--- config.mk ---
export PLATFORM = asap7
export DESIGN_NAME = mem_bus_arbiter
export DESIGN_NICKNAME = d
export VERILOG_FILES = /design/src/rtl/codes.sv /design/src/rtl/mem_bus_arbiter.sv
export SDC_FILE = /design/constraint.sdc
export NUM_CORES = 1
export LEC_CHECK = 0
export ABC_CLOCK_PERIOD_IN_PS = 230
export BUFFER_PORTS_ARGS = -buffer_cell BUFx2_ASAP7_75t_R
export CAP_MARGIN = 15
export CORE_MARGIN = 2
export CORE_UTILIZATION = 45
export CORNER = BC
export CTS_CLUSTER_DIAMETER = 5
export CTS_CLUSTER_SIZE = 14
export DETAILED_ROUTE_END_ITERATION = 6
export HOLD_SLACK_MARGIN = 8.0
export PLACE_DENSITY_LB_ADDON = 0.1
export SLEW_MARGIN = 0
export SYNTH_ARGS = -nofsm -noshare
export SYNTH_HDL_FRONTEND = slang
export SYNTH_SLANG_ARGS = --single-unit
export TNS_END_PERCENT = 30
--- constraint.sdc ---
# times in ps, capacitances in fF
create_clock -name clk -period 230 [get_ports clk]
set_input_delay 69 -clock clk [delete_from_list [all_inputs] [get_ports clk]]
set_output_delay 69 -clock clk [all_outputs]
set_load 1 [all_outputs]
--- src/rtl/codes.sv ---
// rtl/codes.sv - shared bus-arbiter state type, word byte-enable constant and endian swap helper
package codes;

    typedef enum logic [1:0] {
        IDLE      = 2'd0,
        BUS_FETCH = 2'd1,
        BUS_DATA  = 2'd2,
        RESP      = 2'd3
    } bus_state_t;

    localparam logic [3:0] BYTEEN_WORD = 4'b1111;

    // Bus lanes are little-endian, CPU words big-endian: reverse the four bytes.
    function automatic logic [31:0] swap_endian(input logic [31:0] word);
        return {word[7:0], word[15:8], word[23:16], word[31:24]};
    endfunction

endpackage

--- src/rtl/mem_bus_arbiter.sv ---
// rtl/mem_bus_arbiter.sv - shares one Avalon-MM master between instruction fetch and data access
module mem_bus_arbiter
    import codes::*;
#(
    parameter int unsigned TIMEOUT_CYCLES = 0
) (
    input  logic        clk,
    input  logic        reset,

    input  logic        fetch_req_i,
    input  logic [31:0] fetch_addr_i,
    output logic        fetch_done_o,
    output logic [31:0] fetch_data_o,

    input  logic        data_req_i,
    input  logic        data_we_i,
    input  logic [31:0] data_addr_i,
    input  logic [31:0] data_wdata_i,
    input  logic [3:0]  data_be_i,
    output logic        data_done_o,
    output logic [31:0] data_rdata_o,

    output logic        stall_o,
    output logic        timeout_o,

    output logic [31:0] address,
    output logic        read,
    output logic        write,
    input  logic        waitrequest,
    output logic [31:0] writedata,
    output logic [3:0]  byteenable,
    input  logic [31:0] readdata
);

    localparam logic [31:0] TIMEOUT_LIMIT = TIMEOUT_CYCLES;

    bus_state_t  state, state_d;
    logic        hold_we, hold_we_d;
    logic [31:0] wait_cnt, wait_cnt_d;

    logic [31:0] address_d;
    logic        read_d, write_d;
    logic [31:0] writedata_d;
    logic [3:0]  byteenable_d;
    logic        fetch_done_d, data_done_d;
    logic [31:0] fetch_data_d, data_rdata_d;
    logic        timeout_d;
    logic        bus_active;

    // Word addressing only; the low address bits never reach the bus.
    logic unused_addr_bits;
    assign unused_addr_bits = ^{fetch_addr_i[1:0], data_addr_i[1:0]};

    assign bus_active = (state == BUS_FETCH) || (state == BUS_DATA);
    assign stall_o    = (fetch_req_i | data_req_i) & ~(fetch_done_o | data_done_o);

    always_comb begin
        state_d      = state;
        hold_we_d    = hold_we;
        wait_cnt_d   = wait_cnt;
        address_d    = address;
        read_d       = read;
        write_d      = write;
        writedata_d  = writedata;
        byteenable_d = byteenable;
        fetch_done_d = 1'b0;
        data_done_d  = 1'b0;
        fetch_data_d = fetch_data_o;
        data_rdata_d = data_rdata_o;
        timeout_d    = timeout_o;

        case (state)
            IDLE: begin
                if (data_req_i) begin
                    state_d      = BUS_DATA;
                    hold_we_d    = data_we_i;
                    address_d    = {data_addr_i[31:2], 2'b00};
                    read_d       = ~data_we_i;
                    write_d      = data_we_i;
                    writedata_d  = swap_endian(data_wdata_i);
                    byteenable_d = data_be_i;
                end else if (fetch_req_i) begin
                    state_d      = BUS_FETCH;
                    hold_we_d    = 1'b0;
                    address_d    = {fetch_addr_i[31:2], 2'b00};
                    read_d       = 1'b1;
                    write_d      = 1'b0;
                    byteenable_d = BYTEEN_WORD;
                end
            end
            BUS_FETCH: begin
                if (!waitrequest) begin
                    state_d      = RESP;
                    read_d       = 1'b0;
                    fetch_done_d = 1'b1;
                    fetch_data_d = swap_endian(readdata);
                end
            end
            BUS_DATA: begin
                if (!waitrequest) begin
                    state_d     = RESP;
                    read_d      = 1'b0;
                    write_d     = 1'b0;
                    data_done_d = 1'b1;
                    if (!hold_we) begin
                        data_rdata_d = swap_endian(readdata);
                    end
                end
            end
            RESP: begin
                state_d = IDLE;
            end
            default: begin
                state_d = IDLE;
                read_d  = 1'b0;
                write_d = 1'b0;
            end
        endcase

        // Saturating stall counter; the flag is sticky so saturation never matters.
        if (bus_active && waitrequest) begin
            if (wait_cnt != 32'hFFFF_FFFF) begin
                wait_cnt_d = wait_cnt + 32'd1;
            end
        end else begin
            wait_cnt_d = 32'd0;
        end

        if ((TIMEOUT_CYCLES != 0) && (wait_cnt_d == TIMEOUT_LIMIT)) begin
            timeout_d = 1'b1;
        end
    end

    always_ff @(posedge clk) begin
        if (reset) begin
            state        <= IDLE;
            hold_we      <= 1'b0;
            wait_cnt     <= 32'd0;
            address      <= 32'd0;
            read         <= 1'b0;
            write        <= 1'b0;
            writedata    <= 32'd0;
            byteenable   <= 4'd0;
            fetch_done_o <= 1'b0;
            data_done_o  <= 1'b0;
            fetch_data_o <= 32'd0;
            data_rdata_o <= 32'd0;
            timeout_o    <= 1'b0;
        end else begin
            state        <= state_d;
            hold_we      <= hold_we_d;
            wait_cnt     <= wait_cnt_d;
            address      <= address_d;
            read         <= read_d;
            write        <= write_d;
            writedata    <= writedata_d;
            byteenable   <= byteenable_d;
            fetch_done_o <= fetch_done_d;
            data_done_o  <= data_done_d;
            fetch_data_o <= fetch_data_d;
            data_rdata_o <= data_rdata_d;
            timeout_o    <= timeout_d;
        end
    end

endmodule

--- asap7_excerpts/config.mk ---
# From asap7/config.mk (excerpt)
# The design's config.mk overrides what is set with ?=.
export DONT_USE_CELLS          = *x1p*_ASAP7* *xp*_ASAP7*
export DONT_USE_CELLS          += SDF* ICG*
export PLACE_DENSITY ?= 0.60
export MIN_ROUTING_LAYER       ?= M2
export MIN_CLK_ROUTING_LAYER   ?= M4
export MAX_ROUTING_LAYER       ?= M7
--- asap7_excerpts/tech.lef ---
# From asap7/lef/asap7_tech_1x_201209.lef (excerpt)
LAYER M1
  TYPE ROUTING ;
  DIRECTION VERTICAL ;
  PITCH 0.036 ;
  WIDTH 0.018 ;
END M1
LAYER M2
  TYPE ROUTING ;
  DIRECTION HORIZONTAL ;
  WIDTH 0.018 ;
  PITCH 0.045 0.036 ;
END M2
LAYER M3
  TYPE ROUTING ;
  DIRECTION VERTICAL ;
  PITCH 0.036 ;
  WIDTH 0.018 ;
END M3
LAYER M4
  TYPE ROUTING ;
  DIRECTION HORIZONTAL ;
  PITCH 0.048 ;
  WIDTH 0.024 ;
END M4
LAYER M5
  TYPE ROUTING ;
  DIRECTION VERTICAL ;
  PITCH 0.048 ;
  WIDTH 0.024 ;
END M5
LAYER M6
  TYPE ROUTING ;
  DIRECTION HORIZONTAL ;
  PITCH 0.064 ;
  WIDTH 0.032 ;
END M6
LAYER M7
  TYPE ROUTING ;
  DIRECTION VERTICAL ;
  PITCH 0.064 ;
  WIDTH 0.032 ;
  TYPE ROUTING ;
  DIRECTION VERTICAL ;
END M7
# From asap7/lef/asap7sc7p5t_28_R_1x_220121a.lef (excerpt)
SITE asap7sc7p5t
  CLASS CORE ;
  SIZE 0.054 BY 0.270 ;
END asap7sc7p5t
--- asap7_excerpts/setRC.tcl ---
# From asap7/setRC.tcl (excerpt)
# Resistance in kohm and capacitance in fF, per um of wire. Final timing uses extracted values instead.
set_layer_rc -layer M2 -resistance 4.62311E-02 -capacitance 1.84542E-01
set_layer_rc -layer M3 -resistance 3.63251E-02 -capacitance 1.53955E-01
set_layer_rc -layer M4 -resistance 2.03083E-02 -capacitance 1.89434E-01
set_layer_rc -layer M5 -resistance 1.93005E-02 -capacitance 1.71593E-01
set_layer_rc -layer M6 -resistance 1.18619E-02 -capacitance 1.76146E-01
set_layer_rc -layer M7 -resistance 1.25311E-02 -capacitance 1.47030E-01
set_wire_rc -signal -resistance 3.23151E-02 -capacitance 1.73323E-01
set_wire_rc -clock -resistance 5.13971E-02 -capacitance 1.44549E-01
--- asap7_excerpts/cells.lib ---
/* Excerpt of the cell library that the flow read, with its values unchanged. Cells: for some kinds
   of gate, the type with the most instances after synthesis of run 1. It also covers part of the
   worst setup path after layout of run 1. Delay tables are given for some arcs of that path, cut to
   the rows and columns near its slews and loads. Of an arc's conditions, only those that set its
   delay on the path are kept. Units and nominal conditions, the same in each file, are given once.
   Everything else is left out. */
/* asap7/lib/NLDM/asap7sc7p5t_INVBUF_RVT_FF_nldm_220122.lib.gz */
library (asap7sc7p5t_INVBUF_RVT_FF_nldm_211120) {
  delay_model : table_lookup;
  capacitive_load_unit (1,ff);
  leakage_power_unit : "1pW";
  time_unit : "1ps";
  voltage_unit : "1V";
  nom_temperature : 0;
  nom_voltage : 0.77;
  operating_conditions (PVT_0P77V_0C) {
    process : 1;
    temperature : 0;
    voltage : 0.77;
  }
  lu_table_template (delay_template_7x7_x1) {
    variable_1 : input_net_transition;
    variable_2 : total_output_net_capacitance;
  }
  cell (BUFx2_ASAP7_75t_R) {
    area : 0.0729;
    pin (Y) {
      direction : output;
      function : "A";
      max_capacitance : 92.16;
      timing () {
        related_pin : "A";
        timing_sense : positive_unate;
        timing_type : combinational;
        cell_fall (delay_template_7x7_x1) {
          index_1 ("5, 10");
          index_2 ("1.44, 2.88");
          values ( \
            "13.3951, 15.6055", \
            "15.033, 17.2451" \
          );
        }
      }
    }
    pin (A) {
      direction : input;
      capacitance : 0.577042;
    }
  }
  cell (INVx1_ASAP7_75t_R) {
    area : 0.04374;
    leakage_power () {
      value : 32.6162;
    }
    pin (Y) {
      direction : output;
      function : "!A";
      max_capacitance : 46.08;
    }
    pin (A) {
      direction : input;
      capacitance : 0.683716;
    }
  }
}
/* asap7/lib/NLDM/asap7sc7p5t_OA_RVT_FF_nldm_211120.lib.gz */
library (asap7sc7p5t_OA_RVT_FF_nldm_211120) {
  lu_table_template (delay_template_7x7_x1) {
    variable_1 : input_net_transition;
    variable_2 : total_output_net_capacitance;
  }
  cell (OA211x2_ASAP7_75t_R) {
    area : 0.11664;
    leakage_power () {
      value : 109.87;
    }
    pin (Y) {
      direction : output;
      function : "(A1 * B * C) + (A2 * B * C)";
      max_capacitance : 92.16;
      timing () {
        related_pin : "C";
        timing_sense : positive_unate;
        timing_type : combinational;
        when : "(A1 * A2 * B)";
        cell_fall (delay_template_7x7_x1) {
          index_1 ("10, 20");
          index_2 ("1.44, 2.88");
          values ( \
            "28.6706, 31.5883", \
            "31.9513, 34.8739" \
          );
        }
      }
    }
    pin (A1) {
      direction : input;
      capacitance : 0.541166;
    }
    pin (A2) {
      direction : input;
      capacitance : 0.570419;
    }
    pin (B) {
      direction : input;
      capacitance : 0.437017;
    }
    pin (C) {
      direction : input;
      capacitance : 0.447261;
    }
  }
}
/* asap7/lib/NLDM/asap7sc7p5t_SIMPLE_RVT_FF_nldm_211120.lib.gz */
library (asap7sc7p5t_SIMPLE_RVT_FF_nldm_250407) {
  cell (NAND2x1_ASAP7_75t_R) {
    area : 0.08748;
    cell_leakage_power : 73.0228;
    leakage_power () {
      value : 73.0228;
    }
    pin (Y) {
      direction : output;
      function : "(!A) + (!B)";
      max_capacitance : 46.08;
    }
    pin (A) {
      direction : input;
      capacitance : 1.07898;
    }
    pin (B) {
      direction : input;
      capacitance : 1.08055;
    }
  }
}
/* asap7/lib/NLDM/asap7sc7p5t_SEQ_RVT_FF_nldm_220123.lib */
library (asap7sc7p5t_SEQ_RVT_FF_nldm_220123) {
  lu_table_template (delay_template_7x7) {
    variable_1 : input_net_transition;
    variable_2 : total_output_net_capacitance;
  }
  cell (DFFHQNx1_ASAP7_75t_R) {
    area : 0.2916;
    leakage_power () {
      value : 150.698;
    }
    pin (QN) {
      direction : output;
      function : "IQN";
      max_capacitance : 46.08;
      timing () {
        related_pin : "CLK";
        timing_sense : non_unate;
        timing_type : rising_edge;
        cell_fall (delay_template_7x7) {
          index_1 ("5, 10, 20, 40");
          index_2 ("0.72, 1.44");
          values ( \
            "32.221, 35.789", \
            "33.746, 37.3171", \
            "36.461, 40.0331", \
            "40.3932, 43.9543" \
          );
        }
      }
    }
    pin (CLK) {
      direction : input;
      capacitance : 0.52201;
    }
    pin (D) {
      direction : input;
      capacitance : 0.62135;
    }
    ff (IQN,IQNN) {
      clocked_on : "CLK";
      next_state : "!D";
    }
  }
}
# [Use of the excerpt's cells after synthesis of run 1]
[synth_cell_usage] lib_cell="INVx1" n=170 total_area_um2=7.436
[synth_cell_usage] lib_cell="DFFHQNx1" n=137 total_area_um2=39.949
[synth_cell_usage] lib_cell="OA211x2" n=129 total_area_um2=15.047
[synth_cell_usage] lib_cell="NAND2x1" n=63 total_area_um2=5.511
[synth_cell_usage] lib_cell="BUFx2" n=58 total_area_um2=4.228
[synth_cell_usage] lib_cell="other types (18)" n=136 total_area_um2=16.563
[synth_cell_usage] lib_cell="all cells" n=693 total_area_um2=88.734

# [Worst setup path after layout of run 1, arc by arc]
# Loads are pin plus wire capacitance. Wire resistance can move a delay away from a plain table lookup.
[layout_launch] path_kind="register -> output" launch_clk_at_ps=60.4
[layout_arcs] lib_cell="DFFHQNx1" pins="CLK to QN" edges="rise to fall" wire_delay_in_ps=0.0 in_slew_ps=11.0 load_fF=1.32 arc_delay_ps=36.9
[layout_arcs] lib_cell="OA211x2" pins="C to Y" edges="fall to fall" wire_delay_in_ps=0.1 in_slew_ps=16.5 load_fF=0.70 arc_delay_ps=29.3
[layout_arcs] lib_cell="BUFx2" pins="A to Y" edges="fall to fall" wire_delay_in_ps=0.1 in_slew_ps=9.2 load_fF=2.25 arc_delay_ps=15.8
[layout_capture] arrival_time_ps=143.2 required_time_ps=161.0 setup_slack_ps=17.8

==> impl_metrics.env, run 1 <==
export IMPL_dr_first_iter_drc_count=227
export IMPL_post_dp_cell_area_um2=108
export IMPL_hold_viol=0
export IMPL_async_reset_ff_share_pct=0
export IMPL_routed_wirelength_um=2480
export IMPL_place_congestion=0.571
export IMPL_hp_class="primary input to flop"
export IMPL_reg2reg_from="state[0]"
export IMPL_reg2reg_slack_ps=19
export IMPL_hold_start="data_be_i[2]"
export IMPL_sequentialPowerShare_pct=41.7
export IMPL_ys_types=23
export IMPL_grt_pass1_vias=6840
export IMPL_synth_warnings=1
export IMPL_first_pass_iters=4
export IMPL_synthCells=693
export IMPL_synth_area_um2=88.7
export IMPL_yosysTopAreaCell="DFFHQNx1"
export IMPL_slew_violations=0
export IMPL_whs_ps=22.4
export IMPL_grtUsageTotal_pct=8.95
export IMPL_ff2ff_path_depth=3
export IMPL_die_area_um2=326
export IMPL_switchingPower_uw=693
export IMPL_cts_root_buf="BUFx4"
export IMPL_nets=1071
export IMPL_worstSetupStartpointType="flop"
export IMPL_power_leakage_uw=0.0673
export IMPL_p_clk_share_pct=37.8
export IMPL_tightest_slew_ps=95.6
export IMPL_sw_frac_of_total_pct=26.7
export IMPL_dp_cells=1016
export IMPL_grt_overflow_total=0
export IMPL_cts_hold_buf=0
export IMPL_wl_per_cell_um=2.37
export IMPL_synth_area_leaders="DFFHQNx1 (45%), OA211x2 (17%), INVx1 (8.4%)"
export IMPL_initial_utilization_pct=46.1
export IMPL_fin_cells=1047
export IMPL_finalSetupViolations=0
export IMPL_h_tree_depth=4
export IMPL_n_antenna_cell=0
export IMPL_routed_via_density=6.92
export IMPL_setup_tns_ps=0
export IMPL_design_area_um2=113
export IMPL_max_stage_delay_ps=37
export IMPL_startpoint="data_done_o"
export IMPL_clk_pin_slew_ps=12
export IMPL_drive_above_1_share_pct=49.1
export IMPL_cts_sinks=137
export IMPL_fill_cells=1103
export IMPL_worst_clock_skew_ps=3.87
export IMPL_internal_power_uw=1900
export IMPL_fin_crit_ps=212
export IMPL_grt_start_max_net_pins=61
export IMPL_rows=51
export IMPL_irDropWorstVdd_uv=6650
export IMPL_synth_top_area_share_pct=45.0
export IMPL_drc=0
export IMPL_clk_latency_ps=62
export IMPL_critPathMaxFanout=2
export IMPL_slowest_stage="DFFHQNx1"
export IMPL_ios=276
export IMPL_grt_pass1_wl_um=3720
export IMPL_powerDensity_nw_per_um2=22900
export IMPL_clockBufferDepth=2
export IMPL_fin_crit_sh_pct=92.3
export IMPL_die_w_um=18.0
export IMPL_rr_endpoint="address[18]"
export IMPL_io_buffers=268
export IMPL_path_class="flop to output port"
export IMPL_post_place_ws_ps=15.0
export IMPL_numCtsBuffers=17
export IMPL_cp_required_ps=161
export IMPL_status="finished clean"
export IMPL_yosysSeqAreaShare_pct=45.0
export IMPL_synthFlopType="DFFHQNx1"
export IMPL_ys_seq_elements=137
export IMPL_ctsResizeCount=0
export IMPL_core_area_um2=193
export IMPL_ant_nets=0
export IMPL_cts_setup_buffers=0
export IMPL_cp_cell_sequence="OA211x2, BUFx2"
export IMPL_fin_ws_ps=17.8
export IMPL_dieHeight_um=18.0
export IMPL_slew_headroom_pct=70.1
export IMPL_crit_arrival_ps=143
export IMPL_cts_tree="done"
export IMPL_avgSynthCellArea_um2=0.128
export IMPL_cap_violations=0
export IMPL_cp_end_kind="output port"
export IMPL_dpl_hpwl_um=1850
export IMPL_grt_setup_unrepaired="no"
export IMPL_fmax_ghz=4.71
export IMPL_num_vias=7245
export IMPL_endpoint="stall_o"
export IMPL_area_growth_pct=27.8
export IMPL_combPwrFrac_pct=20.5
## synth_stat cells, drive strengths merged, types with 2 or more instances
cell type  instances
INV              170
DFFHQN           137
OA211            129
BUF               70
NAND2             63
OR4               32
OR5               32
AOI211            30
OA21              11
NOR2               5
AND3               3
AO21               2
## through the flow
| stage | util (%) | total power (uW) |
|---|---|---|
| 6_report | 58.9 | 2600 |
| 4_1_cts | 58.9 | 2610 |
| 5_1_grt | 58.9 | 2670 |
| 3_5_place_dp | 56.1 | 1640 |
| 2_1_floorplan | - | 1470 |
| 3_3_place_gp | 56.1 | 1640 |
## registers in the layout, summed over array words and instances (netlist names)
name and cells:
writedata 32, read 1, byteenable 4, fetch_done_o 1, hold_we 1, state 2, data_rdata_o 32, fetch_data_o 32
write 1, address 30, data_done_o 1
## placed cells by master, fill, tap and decap left out, types with 2 or more instances in the layout
cell type	instances
BUFx6f	4
AO21x1	2
BUFx3	17
OA21x2	11
INVx5	4
OR5x1	32
OR4x1	32
INVx1	169
BUFx12	3
DFFHQNx1	137
OA211x2	129
NOR2x1	5
BUFx2	269
INVx3	3
TIELOx1	3
BUFx10	16
NAND2x1	63
AND3x1	3
BUFx4f	2
AOI211x1	30
## worst max-delay path, delay by kind of cell, from the launching register on
family                 cells  cell delay, ps
AO/OA/AOI/OAI              1              29
buffers and inverters      1              16
flip-flops                 1              37
## kinds of logic after synthesis
kind of cell	Yosys count	synth area share, %
compound gates	176	24.9
buf+inv	240	14.7
flops	137	45.0
other cells	1	0.0493
simple gates	139	15.4
## area by class of cell
cell class / instances / area (um2) / area share [%]
clock buffer: 24 / 4.81 / 4.24
tie: 3 / 0.131 / 0.116
inverter: 170 / 7.45 / 6.57
timing repair buffer: 289 / 21.6 / 19.1
tap: 102 / 2.97 / 2.62
multi-input combinational: 315 / 35.9 / 31.6
clock inverter: 7 / 0.627 / 0.553
sequential: 137 / 39.9 / 35.2
## routing by layer
layer | part of all wire [%] | global-route usage (%) | vias up | wire length [um]
M7 | 0 | 0 | - | 0
M6 | 0 | 0 | 0 | 0
M5 | 9.9 | 5.32 | 0 | 247
M4 | 15 | 6.53 | 179 | 375
M3 | 41 | 15.6 | 532 | 1020
M2 | 34 | 17.3 | 3703 | 839
M1 | - | - | 2831 | -
## power by group through the flow
stage               logic [uW]  clock network [uW]  registers [uW]
floorplan                  364                   0            1100
global placement           530                   0            1110
detailed placement         536                   0            1110
CTS                        539                 990            1080
global route               563                1020            1090
finish                     533                 982            1080
## how the worst min path moves through the flow
stage                                to  slack (ps)  cells after the start
after global placement       address[7]          40                      1
after detailed placement     address[7]          40                      1
after floorplan             address[31]          39                      1
after global routing      byteenable[3]          18                      2
after CTS                 byteenable[2]          21                      2
final                     byteenable[2]          22                      2
Power figures use the tool's default switching activity.
==> run 2: changes to the inputs <==
Settings changed: CTS_BUF_LIST set to BUFx16f_ASAP7_75t_R.
==> impl_metrics.env, run 2 (synthesis gave the netlist of run 1 again) <==
export IMPL_status="finished clean"
export IMPL_internal_power_uw=2050
export IMPL_critPathMaxFanout=36
export IMPL_clk_pin_slew_ps=9
export IMPL_area_growth_pct=29.3
export IMPL_grt_setup_unrepaired="no"
export IMPL_sequentialPowerShare_pct=38.9
export IMPL_fin_cells=1047
export IMPL_tightest_slew_ps=103
export IMPL_fin_ws_ps=15.3
export IMPL_die_area_um2=326
export IMPL_drc=0
export IMPL_dieHeight_um=18.0
export IMPL_max_stage_delay_ps=64
export IMPL_irDropWorstVdd_uv=8380
export IMPL_n_antenna_cell=0
export IMPL_post_place_ws_ps=15.0
export IMPL_cts_tree="done"
export IMPL_worstSetupStartpointType="flop"
export IMPL_numCtsBuffers=17
export IMPL_p_clk_share_pct=42.0
export IMPL_ant_nets=0
export IMPL_power_leakage_uw=0.0688
export IMPL_slowest_stage="OA211x2"
export IMPL_fmax_ghz=4.66
export IMPL_initial_utilization_pct=46.1
export IMPL_die_w_um=18.0
export IMPL_dp_cells=1016
export IMPL_routed_wirelength_um=2480
export IMPL_nets=1071
export IMPL_drive_above_1_share_pct=49.0
export IMPL_setup_tns_ps=0
export IMPL_cts_root_buf="BUFx16f"
export IMPL_crit_top_cell="OA211x2"
export IMPL_fill_cells=1105
export IMPL_grt_start_max_net_pins=61
export IMPL_cts_hold_buf=0
export IMPL_grt_pass1_wl_um=3710
export IMPL_cts_sinks=137
export IMPL_finalSetupViolations=0
export IMPL_sw_frac_of_total_pct=26.7
export IMPL_num_vias=7229
export IMPL_cp_cell_sequence="OA211x2, OA211x2, AOI211x1"
export IMPL_slew_violations=0
export IMPL_powerDensity_nw_per_um2=24300
export IMPL_h_tree_depth=4
export IMPL_path_class="flop to flop"
export IMPL_dr_first_iter_drc_count=223
export IMPL_grt_pass1_vias=6862
export IMPL_power_total_uw=2790
export IMPL_cp_required_ps=260
export IMPL_slew_headroom_pct=67.8
export IMPL_largestRegisters="data_rdata_o (32), fetch_data_o (32), writedata (32)"
export IMPL_worst_clock_skew_ps=5.23
export IMPL_ff_latch_area_um2=39.9
export IMPL_place_congestion=0.571
export IMPL_combPwrFrac_pct=19.1
export IMPL_cap_violations=0
export IMPL_clk_latency_ps=47
export IMPL_multiInputGateArea_um2=35.9
export IMPL_hp_class="primary input to flop"
export IMPL_routed_via_density=6.90
export IMPL_final_cell_mix="BUFx2 (268), INVx1 (170), DFFHQNx1 (137)"
export IMPL_core_area_um2=193
export IMPL_clockBufferDepth=2
export IMPL_wl_per_cell_um=2.37
export IMPL_cts_setup_buffers=0
export IMPL_cp_end_kind="flop"
export IMPL_fin_crit_ps=215
export IMPL_final_common_cell="BUFx2"
export IMPL_crit_arrival_ps=245
export IMPL_switchingPower_uw=745
export IMPL_first_pass_iters=4
export IMPL_grt_overflow_total=0
export IMPL_dpl_hpwl_um=1850
export IMPL_fin_crit_sh_pct=93.4
export IMPL_rows=51
export IMPL_ctsResizeCount=0
export IMPL_hold_viol=0
export IMPL_io_buffers=268
export IMPL_ios=276
export IMPL_grtUsageTotal_pct=8.93
run 2: cell type report:
type                    count  area share [%]
tie cells                   3           0.114
inverters                 170            6.49
well taps                 102            2.59
multi-input cells         315            31.3
clock buffers              18            5.03
clock inverters            13           0.839
flip-flops and latches    137            34.8
repair buffers            289            18.8
run 2: final timing paths:
kind | startpoint | to | slack [ps] | cells after the start
max | state[0] | address[20] | 15 | 3
min | data_be_i[2] | byteenable[2] | 39 | 2
max reg2reg | state[0] | address[20] | 15 | 3
min reg2reg | address[30] | address[30] | 41 | 1
run 2: power groups by stage:
stage | registers, uW | clock network (uW) | logic [uW]
2_1_floorplan | 1100 | 0 | 364
3_3_place_gp | 1110 | 0 | 530
3_5_place_dp | 1110 | 0 | 536
4_1_cts | 1090 | 1180 | 539
5_1_grt | 1090 | 1210 | 564
6_report | 1090 | 1170 | 533
run 2: layer usage:
metal  routed length, um  share of wire (%)  vias to the layer above  global-route usage (%)
M1                     -                  -                     2831                       -
M2                   841                 34                     3686                    17.5
M3                  1020                 41                      538                    15.5
M4                   373                 15                      174                    6.38
M5                   245                9.9                        0                    5.17
M6                     0                  0                        0                       0
M7                     0                  0                        -                       0
run 2: stage by stage:
| step | utilization (%) | instance area [um2] | hold WS (ps) |
|---|---|---|---|
| floorplan | - | 88.8 | 39.0 |
| global placement | 56.1 | 108 | 40.2 |
| detailed placement | 56.1 | 108 | 40.0 |
| CTS | 59.6 | 115 | 37.4 |
| global route | 59.6 | 115 | 34.8 |
| finish | 59.6 | 115 | 39.2 |
run 2: worst max-delay path: cells and delay by family, from the launching register on:
| kind | cells | cell delay (ps) |
|---|---|---|
| compound gates | 3 | 126 |
| flops | 1 | 54 |
==> run 3: changes to the inputs <==
Settings changed: CORE_UTILIZATION 45 to 40.
==> impl_metrics.env, run 3 (synthesis gave the netlist of run 1 again) <==
export IMPL_status="finished clean"
export IMPL_wl_per_cell_um=2.37
export IMPL_crit_arrival_ps=227
export IMPL_nets=1075
export IMPL_grt_setup_unrepaired="no"
export IMPL_cts_setup_buffers=0
export IMPL_hold_start="data_wdata_i[24]"
export IMPL_power_total_uw=2840
export IMPL_first_pass_iters=4
export IMPL_grtUsageTotal_pct=8.26
export IMPL_hp_class="primary input to flop"
export IMPL_clk_latency_ps=51
export IMPL_grt_start_max_net_pins=63
export IMPL_place_congestion=0.574
export IMPL_clockBufferDepth=2
export IMPL_drc=0
export IMPL_whs_ps=36.4
export IMPL_slew_violations=0
export IMPL_numCtsBuffers=17
export IMPL_worst_clock_skew_ps=11.1
export IMPL_h_tree_depth=4
export IMPL_ios=276
export IMPL_p_clk_share_pct=42.7
export IMPL_cts_root_buf="BUFx16f"
export IMPL_tightest_slew_ps=96.1
export IMPL_irDropWorstVdd_uv=9630
export IMPL_io_buffers=268
export IMPL_reg2reg_from="state[1]"
export IMPL_cp_end_kind="flop"
export IMPL_slew_headroom_pct=70.0
export IMPL_cts_tree="done"
export IMPL_dr_first_iter_drc_count=175
export IMPL_sequentialPowerShare_pct=38.2
export IMPL_core_area_um2=216
export IMPL_grt_overflow_total=0
export IMPL_cts_hold_buf=0
export IMPL_fin_crit_ps=198
export IMPL_fmax_ghz=5.05
export IMPL_reg2reg_slack_ps=32
export IMPL_dieHeight_um=18.9
export IMPL_worstSetupStartpointType="flop"
export IMPL_setup_tns_ps=0
export IMPL_clk_pin_slew_ps=9
export IMPL_sw_frac_of_total_pct=26.3
export IMPL_drive_above_1_share_pct=49.3
export IMPL_critPathMaxFanout=17
export IMPL_combPwrFrac_pct=19.0
export IMPL_dpl_hpwl_um=1900
export IMPL_fin_crit_sh_pct=86.1
export IMPL_cap_violations=0
export IMPL_wl_m2_um=886
export IMPL_cts_sinks=137
export IMPL_grt_pass1_vias=6850
export IMPL_routed_wirelength_um=2500
export IMPL_crit_top_cell="OA211x2"
export IMPL_hold_viol=0
export IMPL_switchingPower_uw=747
export IMPL_num_vias=7173
export IMPL_final_cell_mix="BUFx2 (268), INVx1 (169), DFFHQNx1 (137)"
export IMPL_die_w_um=18.9
export IMPL_max_stage_delay_ps=50
export IMPL_die_area_um2=357
export IMPL_internal_power_uw=2090
export IMPL_cp_required_ps=259
export IMPL_ctsResizeCount=0
export IMPL_powerDensity_nw_per_um2=24500
export IMPL_wl_m4_um=364
export IMPL_finish_utilization_pct=53.7
export IMPL_largestRegisters="data_rdata_o (32), fetch_data_o (32), writedata (32)"
export IMPL_grt_pass1_wl_um=3820
export IMPL_slowest_stage="DFFHQNx1"
export IMPL_power_leakage_uw=0.0698
export IMPL_final_common_cell="BUFx2"
export IMPL_startpoint="state[1]"
export IMPL_rows=54
export IMPL_cp_cell_sequence="BUFx3, OA211x2, BUFx6f, OA211x2, AOI211x1"
export IMPL_n_antenna_cell=0
export IMPL_finalSetupViolations=0
export IMPL_area_growth_pct=30.5
export IMPL_routed_via_density=6.79
export IMPL_path_class="flop to flop"
export IMPL_initial_utilization_pct=41.1
export IMPL_wl_m3_um=1020
export IMPL_ant_nets=0
==> run 3: final cells by class <==
type	count	area [um2]
clock buffer	19	6.09
multi-input combinational	315	35.9
inverter	170	7.45
timing repair buffer	293	22.3
clock inverter	11	0.831
tie	3	0.131
tap	108	3.15
sequential	137	39.9
fill	1163	99.9
==> run 3: per-layer routing <==
layer  global-route usage (%)  part of all wire (%)  vias up
M6                          0                     0        0
M3                       14.1                    41      540
M2                       16.5                    35     3611
M1                          -                     -     2838
M4                       5.81                    15      184
M7                          0                     0        -
M5                       4.88                   9.2        0
==> run 3: final timing paths <==
kind | endpoint | depth (start not counted)
worst max-delay path | address[28] | 5
worst min-delay path | writedata[0] | 2
worst max register to register | address[28] | 5
worst min register to register | address[14] | 1
==> run 3: power by group through the flow <==
stage	Combinational, uW	Sequential (uW)	Clock [uW]
floorplan	364	1100	0
global placement	541	1110	0
detailed placement	545	1110	0
CTS	548	1090	1220
global route	572	1090	1250
finish	540	1080	1210
==> run 3: stage by stage <==
step | area [um2] | setup WS [ps] | cells
after floorplan | 88.8 | 14.0 | 695
after global placement | 109 | 27.8 | 1026
after detailed placement | 109 | 27.7 | 1026
after CTS | 116 | 32.5 | 1056
after global routing | 116 | 27.0 | 1056
final | 116 | 32.0 | 1056
==> run 3: critical path: cells and delay by family (launching register included) <==
kind                   cells  cell delay (ps)
flip-flops                 1               50
AO/OA/AOI/OAI              3               77
buffers and inverters      2               45
